## config.mk

```make
export PLATFORM = asap7
export DESIGN_NAME = serial_subtractor
export DESIGN_NICKNAME = d
export VERILOG_FILES = /design/src/rtl/serial_sub_pkg.sv /design/src/rtl/full_subtractor.sv /design/src/rtl/serial_subtractor.sv
export SDC_FILE = /design/constraint.sdc
export NUM_CORES = 1
export LEC_CHECK = 0
export BUFFER_PORTS_ARGS = -buffer_cell BUFx4_ASAP7_75t_R
export CORE_MARGIN = 2.5
export CORE_UTILIZATION = 37
export CORNER = BC
export DETAILED_ROUTE_END_ITERATION = 6
export GPL_ROUTABILITY_DRIVEN = 0
export PLACE_DENSITY = 0.59
export REMOVE_ABC_BUFFERS = 1
export SLEW_MARGIN = 20
export SYNTH_ARGS = -nofsm -noshare
export SYNTH_HDL_FRONTEND = slang
export SYNTH_SLANG_ARGS = --single-unit
```

## constraint.sdc

```tcl
# times in ps, capacitances in fF
create_clock -name clk -period 195 [get_ports clk]
set_clock_uncertainty 10 [all_clocks]
set_input_delay 19.5 -clock clk [delete_from_list [all_inputs] [get_ports clk]]
set_output_delay 19.5 -clock clk [all_outputs]
set_load 0.5 [all_outputs]
```

## src/rtl/serial_sub_pkg.sv

```systemverilog
// rtl/serial_sub_pkg.sv - shared state encodings and default width for serial_subtractor
package serial_sub_pkg;

  localparam int DEFAULT_WIDTH = 8;

  typedef enum logic [1:0] {
    IDLE  = 2'd0,
    SHIFT = 2'd1,
    DONE  = 2'd2
  } state_e;

endpackage

```

## src/rtl/full_subtractor.sv

```systemverilog
// rtl/full_subtractor.sv - combinational 1-bit full subtractor x - y - bin
// Ports: x minuend bit, y subtrahend bit, bin borrow in, d difference bit, bout borrow out.
module full_subtractor (
  input  logic x,
  input  logic y,
  input  logic bin,
  output logic d,
  output logic bout
);

  assign d    = x ^ y ^ bin;
  // Borrow when y exceeds x outright, or when they are equal and a borrow ripples in.
  assign bout = (~x & y) | (~(x ^ y) & bin);

endmodule

```

## src/rtl/serial_subtractor.sv

```systemverilog
// rtl/serial_subtractor.sv - bit-serial a - b, LSB first, one bit per clock
// Ports: clk; rst_n sync active-low reset; start_valid/start_ready operand handshake with a, b;
//        result_valid/result_ready result handshake with diff, borrow_out, overflow.
module serial_subtractor
  import serial_sub_pkg::*;
#(
  parameter int WIDTH = DEFAULT_WIDTH
) (
  input  logic             clk,
  input  logic             rst_n,
  input  logic             start_valid,
  output logic             start_ready,
  input  logic [WIDTH-1:0] a,
  input  logic [WIDTH-1:0] b,
  output logic [WIDTH-1:0] diff,
  output logic             borrow_out,
  output logic             overflow,
  output logic             result_valid,
  input  logic             result_ready
);

  localparam int CNT_W = $clog2(WIDTH + 1);
  localparam logic [CNT_W-1:0] LAST_BIT = CNT_W'(WIDTH - 1);

  state_e           state_q, state_d;
  logic [WIDTH-1:0] a_q, a_d;
  logic [WIDTH-1:0] b_q, b_d;
  logic [WIDTH-1:0] diff_q, diff_d;
  logic             borrow_q, borrow_d;
  logic             overflow_q, overflow_d;
  logic             a_msb_q, a_msb_d;
  logic             b_msb_q, b_msb_d;
  logic [CNT_W-1:0] cnt_q, cnt_d;

  logic fs_d;
  logic fs_bout;

  full_subtractor u_fs (
    .x    (a_q[0]),
    .y    (b_q[0]),
    .bin  (borrow_q),
    .d    (fs_d),
    .bout (fs_bout)
  );

  always_comb begin
    state_d    = state_q;
    a_d        = a_q;
    b_d        = b_q;
    diff_d     = diff_q;
    borrow_d   = borrow_q;
    overflow_d = overflow_q;
    a_msb_d    = a_msb_q;
    b_msb_d    = b_msb_q;
    cnt_d      = cnt_q;

    case (state_q)
      IDLE: begin
        if (start_valid) begin
          a_d      = a;
          b_d      = b;
          // Operand MSBs are kept aside because the shift registers lose them.
          a_msb_d  = a[WIDTH-1];
          b_msb_d  = b[WIDTH-1];
          borrow_d = 1'b0;
          cnt_d    = '0;
          state_d  = SHIFT;
        end
      end
      SHIFT: begin
        a_d      = {1'b0, a_q[WIDTH-1:1]};
        b_d      = {1'b0, b_q[WIDTH-1:1]};
        diff_d   = {fs_d, diff_q[WIDTH-1:1]};
        borrow_d = fs_bout;
        cnt_d    = cnt_q + 1'b1;
        if (cnt_q == LAST_BIT) begin
          // fs_d is the result MSB on the final bit.
          overflow_d = (a_msb_q != b_msb_q) && (fs_d != a_msb_q);
          state_d    = DONE;
        end
      end
      DONE: begin
        if (result_ready) begin
          state_d = IDLE;
        end
      end
      default: state_d = IDLE;
    endcase
  end

  always_ff @(posedge clk) begin
    if (!rst_n) begin
      state_q    <= IDLE;
      a_q        <= '0;
      b_q        <= '0;
      diff_q     <= '0;
      borrow_q   <= 1'b0;
      overflow_q <= 1'b0;
      a_msb_q    <= 1'b0;
      b_msb_q    <= 1'b0;
      cnt_q      <= '0;
    end else begin
      state_q    <= state_d;
      a_q        <= a_d;
      b_q        <= b_d;
      diff_q     <= diff_d;
      borrow_q   <= borrow_d;
      overflow_q <= overflow_d;
      a_msb_q    <= a_msb_d;
      b_msb_q    <= b_msb_d;
      cnt_q      <= cnt_d;
    end
  end

  assign start_ready  = (state_q == IDLE);
  assign result_valid = (state_q == DONE);
  assign diff         = diff_q;
  // The borrow flop is only cleared on acceptance, so it retains the last final borrow in IDLE.
  assign borrow_out   = borrow_q;
  assign overflow     = overflow_q;

endmodule

```

==> results.py, run 1 <==
metrics = {
    "cells_and_area": {
        "syn_to_final_growth_pct": 23.6,
        "utilization_pct": 48.3,
        "drive_gt1_share_pct": 48.8,
        "fill_cells": 313,
        "nets": 237,
        "diodes": 0,
    },
    "sta": {
        "hold_ws_ps": 2.41,
        "fin_crit_ps": 189,
        "fin_setup_tns_ps": 0,
        "tightest_slew_ps": 70.6,
        "slew_viol_final": 0,
        "rsz0062_at_grt": "no",
        "finalCritPeriodShare_pct": 97.2,
        "hold_viol_final": 0,
        "maxSlewHeadroom_pct": 77.9,
        "setup_viol": 0,
        "fin_ws_ps": 5.52,
        "timing.fmax_mhz": 5280,
    },
    "logic_synthesis": {
        "synth_flop_cell": "DFFHQNx1",
        "synthTopCellsByCount": "DFFHQNx1 (34), OA211x2 (24), INVx1 (22)",
        "synthArstFlopShare_pct": 0,
        "yosysTopAreaCellShare_pct": 42.6,
        "synth-seq-cells": 34,
        "synth.avg_cell_area_um2": 0.129,
        "syn_inst": 180,
        "synth_top_area_cell": "DFFHQNx1",
        "synthDistinctLibCells": 21,
        "yosysSeqAreaShare_pct": 42.6,
        "yosys-top-cells-area": "DFFHQNx1 (43%), OA211x2 (12%), AND2x2 (7.9%)",
        "syn-cell-area_um2": 23.3,
        "yosysMostFrequentCell": "DFFHQNx1",
        "ys.warnings.count": 1,
    },
    "pwr": {
        "p_leak_uw": 0.0181,
        "peakVddDrop_mv": 4.57,
        "power_density_nw_per_um2": 21400,
        "swShare_pct": 26.1,
        "power.share.clock_pct": 28.8,
        "p_sw_uw": 161,
        "power_frac_seq_pct": 48.7,
        "p_total_uw": 615,
        "p_int_uw": 454,
        "power_frac_comb_pct": 22.5,
    },
    "grt": {
        "grt_max_degree": 35,
        "grt_util_m3_pct": 6.03,
        "use_m2_pct": 7.65,
        "grt-ovfl-total": 0,
        "grt_pass1_wl_um": 759,
        "first_global_vias": 1624,
        "use_m4_pct": 1.53,
        "grt_usage_pct": 3.55,
        "top_usage_layer": "M2",
    },
    "clock_network": {
        "clk_latency_ps": 38,
        "cts.sinks": 34,
        "root_buffer": "BUFx2",
        "htree_levels": 2,
        "path_clk_slew_ps": 25,
        "clockBufferDepth": 2,
        "cts_buffers": 5,
        "cts_tree": "built",
    },
    "detailed_routing": {
        "route.vias.total": 1643,
        "routed_via_density": 6.02,
        "wl_per_cell_um": 1.74,
        "wl_um": 474,
        "drt_first_pass_iters": 2,
        "drt_iter0_drc": 38,
        "drc": 0,
        "ant_nets": 0,
    },
    "placed_design": {
        "io_buffers": 31,
        "dp_hpwl_um": 352,
        "preCtsSetupSlack_ps": -0.636,
    },
    "die": {
        "std_cell_rows": 28,
        "die_h_um": 12.9,
        "coreArea_um2": 59.6,
        "die_area_um2": 167,
        "start_util_pct": 39.1,
        "io_pins": 32,
        "die_x_um": 12.9,
    },
    "setup_path": {
        "cp_max_fo": 3,
        "crit_path_end_kind": "flop",
        "timing.setup.critical_path_class": "flop to flop",
        "cp-start-kind": "flop",
        "arrival_ps": 217,
        "critical_path_required_ps": 223,
    },
    "worst_hold_path": {
        "min_path_type": "primary input to flop",
    },
    "run_status": {
        "outcome": "finished clean",
    },
    "run": {
        "cap_violations": 0,
    },
}
layer usage:
layer,wire [um],up-vias
M1,-,680
M2,194,868
M3,202,72
M4,42,23
M5,35,0
M6,0,0
M7,0,-
final timing paths:
path                 to  cells after the start  slack (ps)  startpoint
max            overflow                      7           6  borrow_out
min              a_q[2]                      3           2        a[2]
max reg2reg    overflow                      7           6  borrow_out
min reg2reg  borrow_out                      2          39  borrow_out
worst max-delay path, cell delays in order, from the launching register on:
cell and delay [ps]:
DFFHQNx1 43, INVx1 16, FAx1 33, BUFx3 18, INVx1 6, AND3x1 11
OR4x1 25, OA211x2 25
cell type report:
class | instances | area (um2) | share of cell area (%)
timing repair buffer | 41 | 4.11 | 14.3
inverter | 23 | 1.04 | 3.60
tap | 56 | 1.63 | 5.67
sequential | 34 | 9.93 | 34.5
multi-input combinational | 111 | 11.3 | 39.2
clock buffer | 8 | 0.787 | 2.74
power groups by stage:
stage | Combinational [uW] | Clock [uW] | Sequential, uW
after floorplan | 92.2 | 0 | 309
after global routing | 146 | 187 | 301
after global placement | 134 | 0 | 310
after CTS | 137 | 180 | 300
final | 138 | 177 | 300
after detailed placement | 135 | 0 | 310
metrics by stage:
step | cell area (um2) | std cells
after CTS | 28.7 | 272
after global placement | 27.7 | 261
final | 28.8 | 273
after global routing | 28.8 | 273
after detailed placement | 27.7 | 261
after floorplan | 22.2 | 168
sequential cells by signal, summed over array words and instances, names as in the netlist:
name and count:
b_msb_q 1, a_msb_q 1, b_q 8, state_q 2
cnt_q 4, diff 8, overflow 1, borrow_out 1
a_q 8
kinds of logic (layout without fill, tap and decap cells):
logic type	after synthesis	in the layout	synth area share, %
compound gates	61	61	28.7
xor+xnor	1	1	0.689
fa+ha+maj	1	1	0.877
buf+inv	35	72	8.95
flops	34	34	42.6
simple gates	48	48	18.2
cells in the final DEF, fill, tap and decap left out, drive strengths merged:
| cell type | Yosys | final |
|---|---|---|
| OA211 | 24 | 24 |
| FA | 1 | 1 |
| AO22 | 1 | 1 |
| OA21 | 9 | 9 |
| OR3 | 2 | 2 |
| AO32 | 2 | 2 |
| AND3 | 7 | 7 |
| AND2 | 21 | 21 |
| BUF | 12 | 49 |
| INV | 23 | 23 |
| OR4 | 3 | 3 |
| NAND2 | 14 | 14 |
| XOR2 | 1 | 1 |
| DFFHQN | 34 | 34 |
| OAI22 | 1 | 1 |
| OAI21 | 12 | 12 |
| NOR2 | 1 | 1 |
| AO21 | 12 | 12 |
what timing repair did:
action,4_1_cts,5_1_grt
setup buffers,0,1
endpoints found under the setup margin,0,2
hold buffers,3,0
resized for setup,0,1
endpoints found under the hold margin,3,0
Note: power is estimated with default switching activity, not from simulation.
==> run 2, diff against run 1 <==
Settings changed: RECOVER_POWER set to 100.
==> results.py, run 2 (synthesis results as in run 1) <==
metrics = {
    "run_status": {
        "outcome": "finished clean",
    },
    "sta": {
        "fin_crit_ps": 189,
        "timing.fmax_mhz": 5280,
        "finalCritPeriodShare_pct": 97.2,
        "maxSlewHeadroom_pct": 77.9,
        "setup_viol": 0,
        "tightest_slew_ps": 70.6,
        "hold_viol_final": 0,
        "slew_viol_final": 0,
        "rsz0062_at_grt": "no",
        "fin_ws_ps": 5.53,
    },
    "placed_design": {
        "preCtsSetupSlack_ps": -0.636,
        "placedCellCount": 261,
        "io_buffers": 31,
        "placed_cell_area_um2": 27.7,
        "dp_hpwl_um": 352,
    },
    "setup_path": {
        "timing.setup.critical_path_class": "flop to flop",
        "arrival_ps": 217,
        "r2r-start": "borrow_out",
        "max_stage_delay_ps": 43,
        "startpoint": "borrow_out",
        "crit_path_end_kind": "flop",
        "critical_path_required_ps": 223,
        "cp_common_cell": "INVx1",
        "path_cells": "INVx1 -> FAx1 -> BUFx3 -> INVx1 -> AND3x1 -> OR4x1 -> OA211x2",
        "cp-start-kind": "flop",
        "cp_max_fo": 3,
        "slowest_stage": "DFFHQNx1",
    },
    "worst_hold_path": {
        "min_from": "a[2]",
        "min_path_type": "primary input to flop",
    },
    "die": {
        "start_util_pct": 39.1,
        "die_x_um": 12.9,
        "coreArea_um2": 59.6,
        "std_cell_rows": 28,
        "io_pins": 32,
        "die_area_um2": 167,
        "die_h_um": 12.9,
    },
    "detailed_routing": {
        "route.vias.total": 1645,
        "ant_nets": 0,
        "drt_first_pass_iters": 2,
        "dr_wl_m3_um": 202,
        "wl_m4_um": 42,
        "wl_per_cell_um": 1.74,
        "drt_iter0_drc": 38,
        "drc": 0,
        "wl_um": 474,
        "wl_m2_um": 194,
        "routed_via_density": 6.03,
    },
    "run": {
        "cap_violations": 0,
    },
    "pwr": {
        "power_density_nw_per_um2": 21400,
        "peakVddDrop_mv": 4.57,
        "p_total_uw": 614,
        "p_leak_uw": 0.0180,
    },
    "cells_and_area": {
        "nets": 237,
        "final_common_cell": "DFFHQNx1",
        "diodes": 0,
        "drive_gt1_share_pct": 48.8,
        "stdcell_count": 273,
        "syn_to_final_growth_pct": 23.4,
        "fin_area_um2": 28.7,
        "layout_common_cells": "DFFHQNx1 (33), BUFx4 (31), OA211x2 (24)",
        "fill_cells": 314,
    },
    "grt": {
        "grt_max_degree": 35,
        "use_m2_pct": 7.65,
        "first_global_vias": 1624,
        "use_m4_pct": 1.53,
        "grt_pass1_wl_um": 759,
        "grt-ovfl-total": 0,
        "grt_usage_pct": 3.55,
        "top_usage_layer": "M2",
        "grt_util_m3_pct": 6.03,
    },
    "clock_network": {
        "htree_levels": 2,
        "path_clk_slew_ps": 25,
        "root_buffer": "BUFx2",
        "clk_latency_ps": 38,
        "cts.sinks": 34,
        "cts_tree": "built",
        "clockBufferDepth": 2,
        "cts_buffers": 5,
    },
}
==> run 2: cell types whose count changed in the layout (fill, tap and decap cells not counted) <==
cell   change
BUFx2      +3
BUFx3      -3
==> run 2: repair_timing <==
action | CTS | global route
hold endpoints to repair | 3 | 0
hold buffers | 3 | 0
setup endpoints to repair | 0 | 2
setup buffers | 0 | 1
gates resized for setup | 0 | 1
==> run 2: cell type report <==
class | count | area, um2 | area share, %
sequential | 34 | 9.93 | 34.6
multi-input combinational | 111 | 11.3 | 39.3
inverter | 23 | 1.04 | 3.60
timing repair buffer | 41 | 4.07 | 14.2
clock buffer | 8 | 0.787 | 2.74
tap | 56 | 1.63 | 5.68
==> run 2: final timing paths <==
kind | to | slack (ps) | cells past startpoint
worst max-delay path | overflow | 6 | 7
worst min-delay path | a_q[2] | 2 | 3
worst max register to register | overflow | 6 | 7
worst min register to register | borrow_out | 40 | 2
==> run 2: critical path: cells and delay by family (launching register included) <==
kind / cells / cell delay [ps]
fa+ha+maj: 1 / 33
flops: 1 / 43
simple gates: 2 / 36
compound gates: 1 / 25
buf+inv: 3 / 40
==> run 2: per-layer routing <==
metal	vias up	part of all wire, %
M1	680	-
M2	870	41
M3	72	43
M4	23	8.9
M5	0	7.4
M6	0	0
M7	-	0
==> run 2: per-stage QoR <==
step / hold slack [ps] / util [%] / setup TNS (ps)
floorplan: 8.96 / - / -656
global placement: 37.6 / 46.4 / 0
detailed placement: 38.3 / 46.4 / -0.636
CTS: 2.00 / 48.1 / 0
global route: 0.575 / 48.2 / 0
finish: 2.41 / 48.2 / 0
==> run 2: power breakdown <==
group,switching [uW],leakage (uW),internal (uW)
Clock,89.1,0.000576,87.7
Combinational,58.9,0.0119,78.7
Sequential,12.7,0.00555,287
==> run 3, diff against run 2 <==
Settings changed: CELL_PAD_IN_SITES_DETAIL_PLACEMENT set to 0, CELL_PAD_IN_SITES_GLOBAL_PLACEMENT set to 2, CORE_UTILIZATION 37 to 36, GPL_ROUTABILITY_DRIVEN 0 to unset, PLACE_DENSITY 0.59 to 0.82.
==> results.py, run 3 (synthesis results as in run 1) <==
metrics = {
    "cells_and_area": {
        "fill_cells": 333,
        "diodes": 0,
        "drive_gt1_share_pct": 48.6,
        "layout_common_cells": "DFFHQNx1 (33), BUFx4 (31), OA211x2 (24)",
        "nets": 236,
        "fin_area_um2": 28.6,
        "syn_to_final_growth_pct": 22.7,
        "final_common_cell": "DFFHQNx1",
        "stdcell_count": 274,
    },
    "placed_design": {
        "dp_hpwl_um": 342,
        "placedCellCount": 262,
        "placed_cell_area_um2": 27.6,
        "gp_congestion": 0.502,
        "io_buffers": 31,
    },
    "detailed_routing": {
        "drt_iter0_drc": 35,
        "routed_via_density": 5.92,
        "wl_um": 462,
        "wl_per_cell_um": 1.69,
        "ant_nets": 0,
        "drc": 0,
        "drt_first_pass_iters": 2,
        "route.vias.total": 1622,
    },
    "pwr": {
        "p_total_uw": 612,
        "power_density_nw_per_um2": 21400,
        "peakVddDrop_mv": 3.68,
        "p_leak_uw": 0.0177,
    },
    "run": {
        "cap_violations": 0,
    },
    "grt": {
        "grt_util_m3_pct": 6.12,
        "top_usage_layer": "M2",
        "use_m2_pct": 6.86,
        "grt_max_degree": 35,
        "use_m4_pct": 1.52,
        "first_global_vias": 1580,
        "grt_usage_pct": 3.43,
        "grt_pass1_wl_um": 743,
        "grt-ovfl-total": 0,
    },
    "sta": {
        "tightest_slew_ps": 72.9,
        "fin_crit_ps": 190,
        "setup_viol": 0,
        "fin_setup_tns_ps": 0,
        "hold_ws_ps": 3.87,
        "rsz0062_at_grt": "no",
        "finalCritPeriodShare_pct": 97.3,
        "hold_viol_final": 0,
        "slew_viol_final": 0,
        "timing.fmax_mhz": 5270,
        "maxSlewHeadroom_pct": 77.2,
    },
    "run_status": {
        "outcome": "finished clean",
    },
    "die": {
        "std_cell_rows": 29,
        "die_area_um2": 170,
        "io_pins": 32,
        "start_util_pct": 37.2,
        "coreArea_um2": 62.6,
        "die_x_um": 13.0,
        "die_h_um": 13.0,
    },
    "setup_path": {
        "critical_path_required_ps": 223,
        "critPathBufInv": 3,
        "crit_path_end_kind": "flop",
        "arrival_ps": 218,
        "cp-start-kind": "flop",
        "critPathTopFamily": "flip-flops",
        "cp_common_cell": "INVx1",
        "max_stage_delay_ps": 43,
        "slowest_stage": "DFFHQNx1",
        "path_cells": "INVx1 -> FAx1 -> BUFx3 -> INVx1 -> AND3x1 -> OR4x1 -> OA211x2",
        "cp_max_fo": 3,
        "timing.setup.critical_path_class": "flop to flop",
    },
    "worst_hold_path": {
        "min_path_type": "primary input to flop",
    },
    "clock_network": {
        "clockBufferDepth": 2,
        "cts_buffers": 5,
        "clk_latency_ps": 38,
        "path_clk_slew_ps": 23,
        "cts_tree": "built",
        "root_buffer": "BUFx2",
        "cts.sinks": 34,
        "htree_levels": 2,
    },
}
==> run 3: where the power goes <==
| part | switching (uW) | internal (uW) |
|---|---|---|
| sequential | 12.7 | 287 |
| clock | 89.6 | 87.8 |
| combinational | 58.1 | 76.7 |
==> run 3: worst paths after layout <==
check,slack [ps],depth (start not counted),from,end
worst min register to register,39,2,borrow_out,borrow_out
worst max register to register,5,7,borrow_out,overflow
worst min-delay path,4,2,rst_n,cnt_q[2]
worst max-delay path,5,7,borrow_out,overflow
==> run 3: cell type report <==
cell class	count	area (um2)	share of cell area (%)
multi-input combinational	111	11.3	39.5
sequential	34	9.93	34.7
timing repair buffer	40	3.85	13.5
tap	58	1.69	5.92
inverter	23	1.04	3.62
clock buffer	8	0.787	2.76
==> run 3: per-stage QoR <==
| stage | utilization [%] | setup WS, ps |
|---|---|---|
| after floorplan | - | -33.6 |
| after global placement | 44.1 | 2.14 |
| after detailed placement | 44.1 | -3.91 |
| after CTS | 45.7 | 0.449 |
| after global routing | 45.7 | 1.54 |
| final | 45.7 | 5.26 |
==> run 3: routing by layer <==
metal	vias up	wire, um
M7	-	0
M5	0	42
M6	0	0
M4	23	37
M1	678	-
M2	856	177
M3	65	203
==> run 3: timing repair <==
item | 4_1_cts | 5_1_grt
endpoints found under the setup margin | 0 | 2
gates resized for setup | 0 | 1
setup buffers | 0 | 1
hold buffers | 3 | 0
endpoints found under the hold margin | 3 | 0
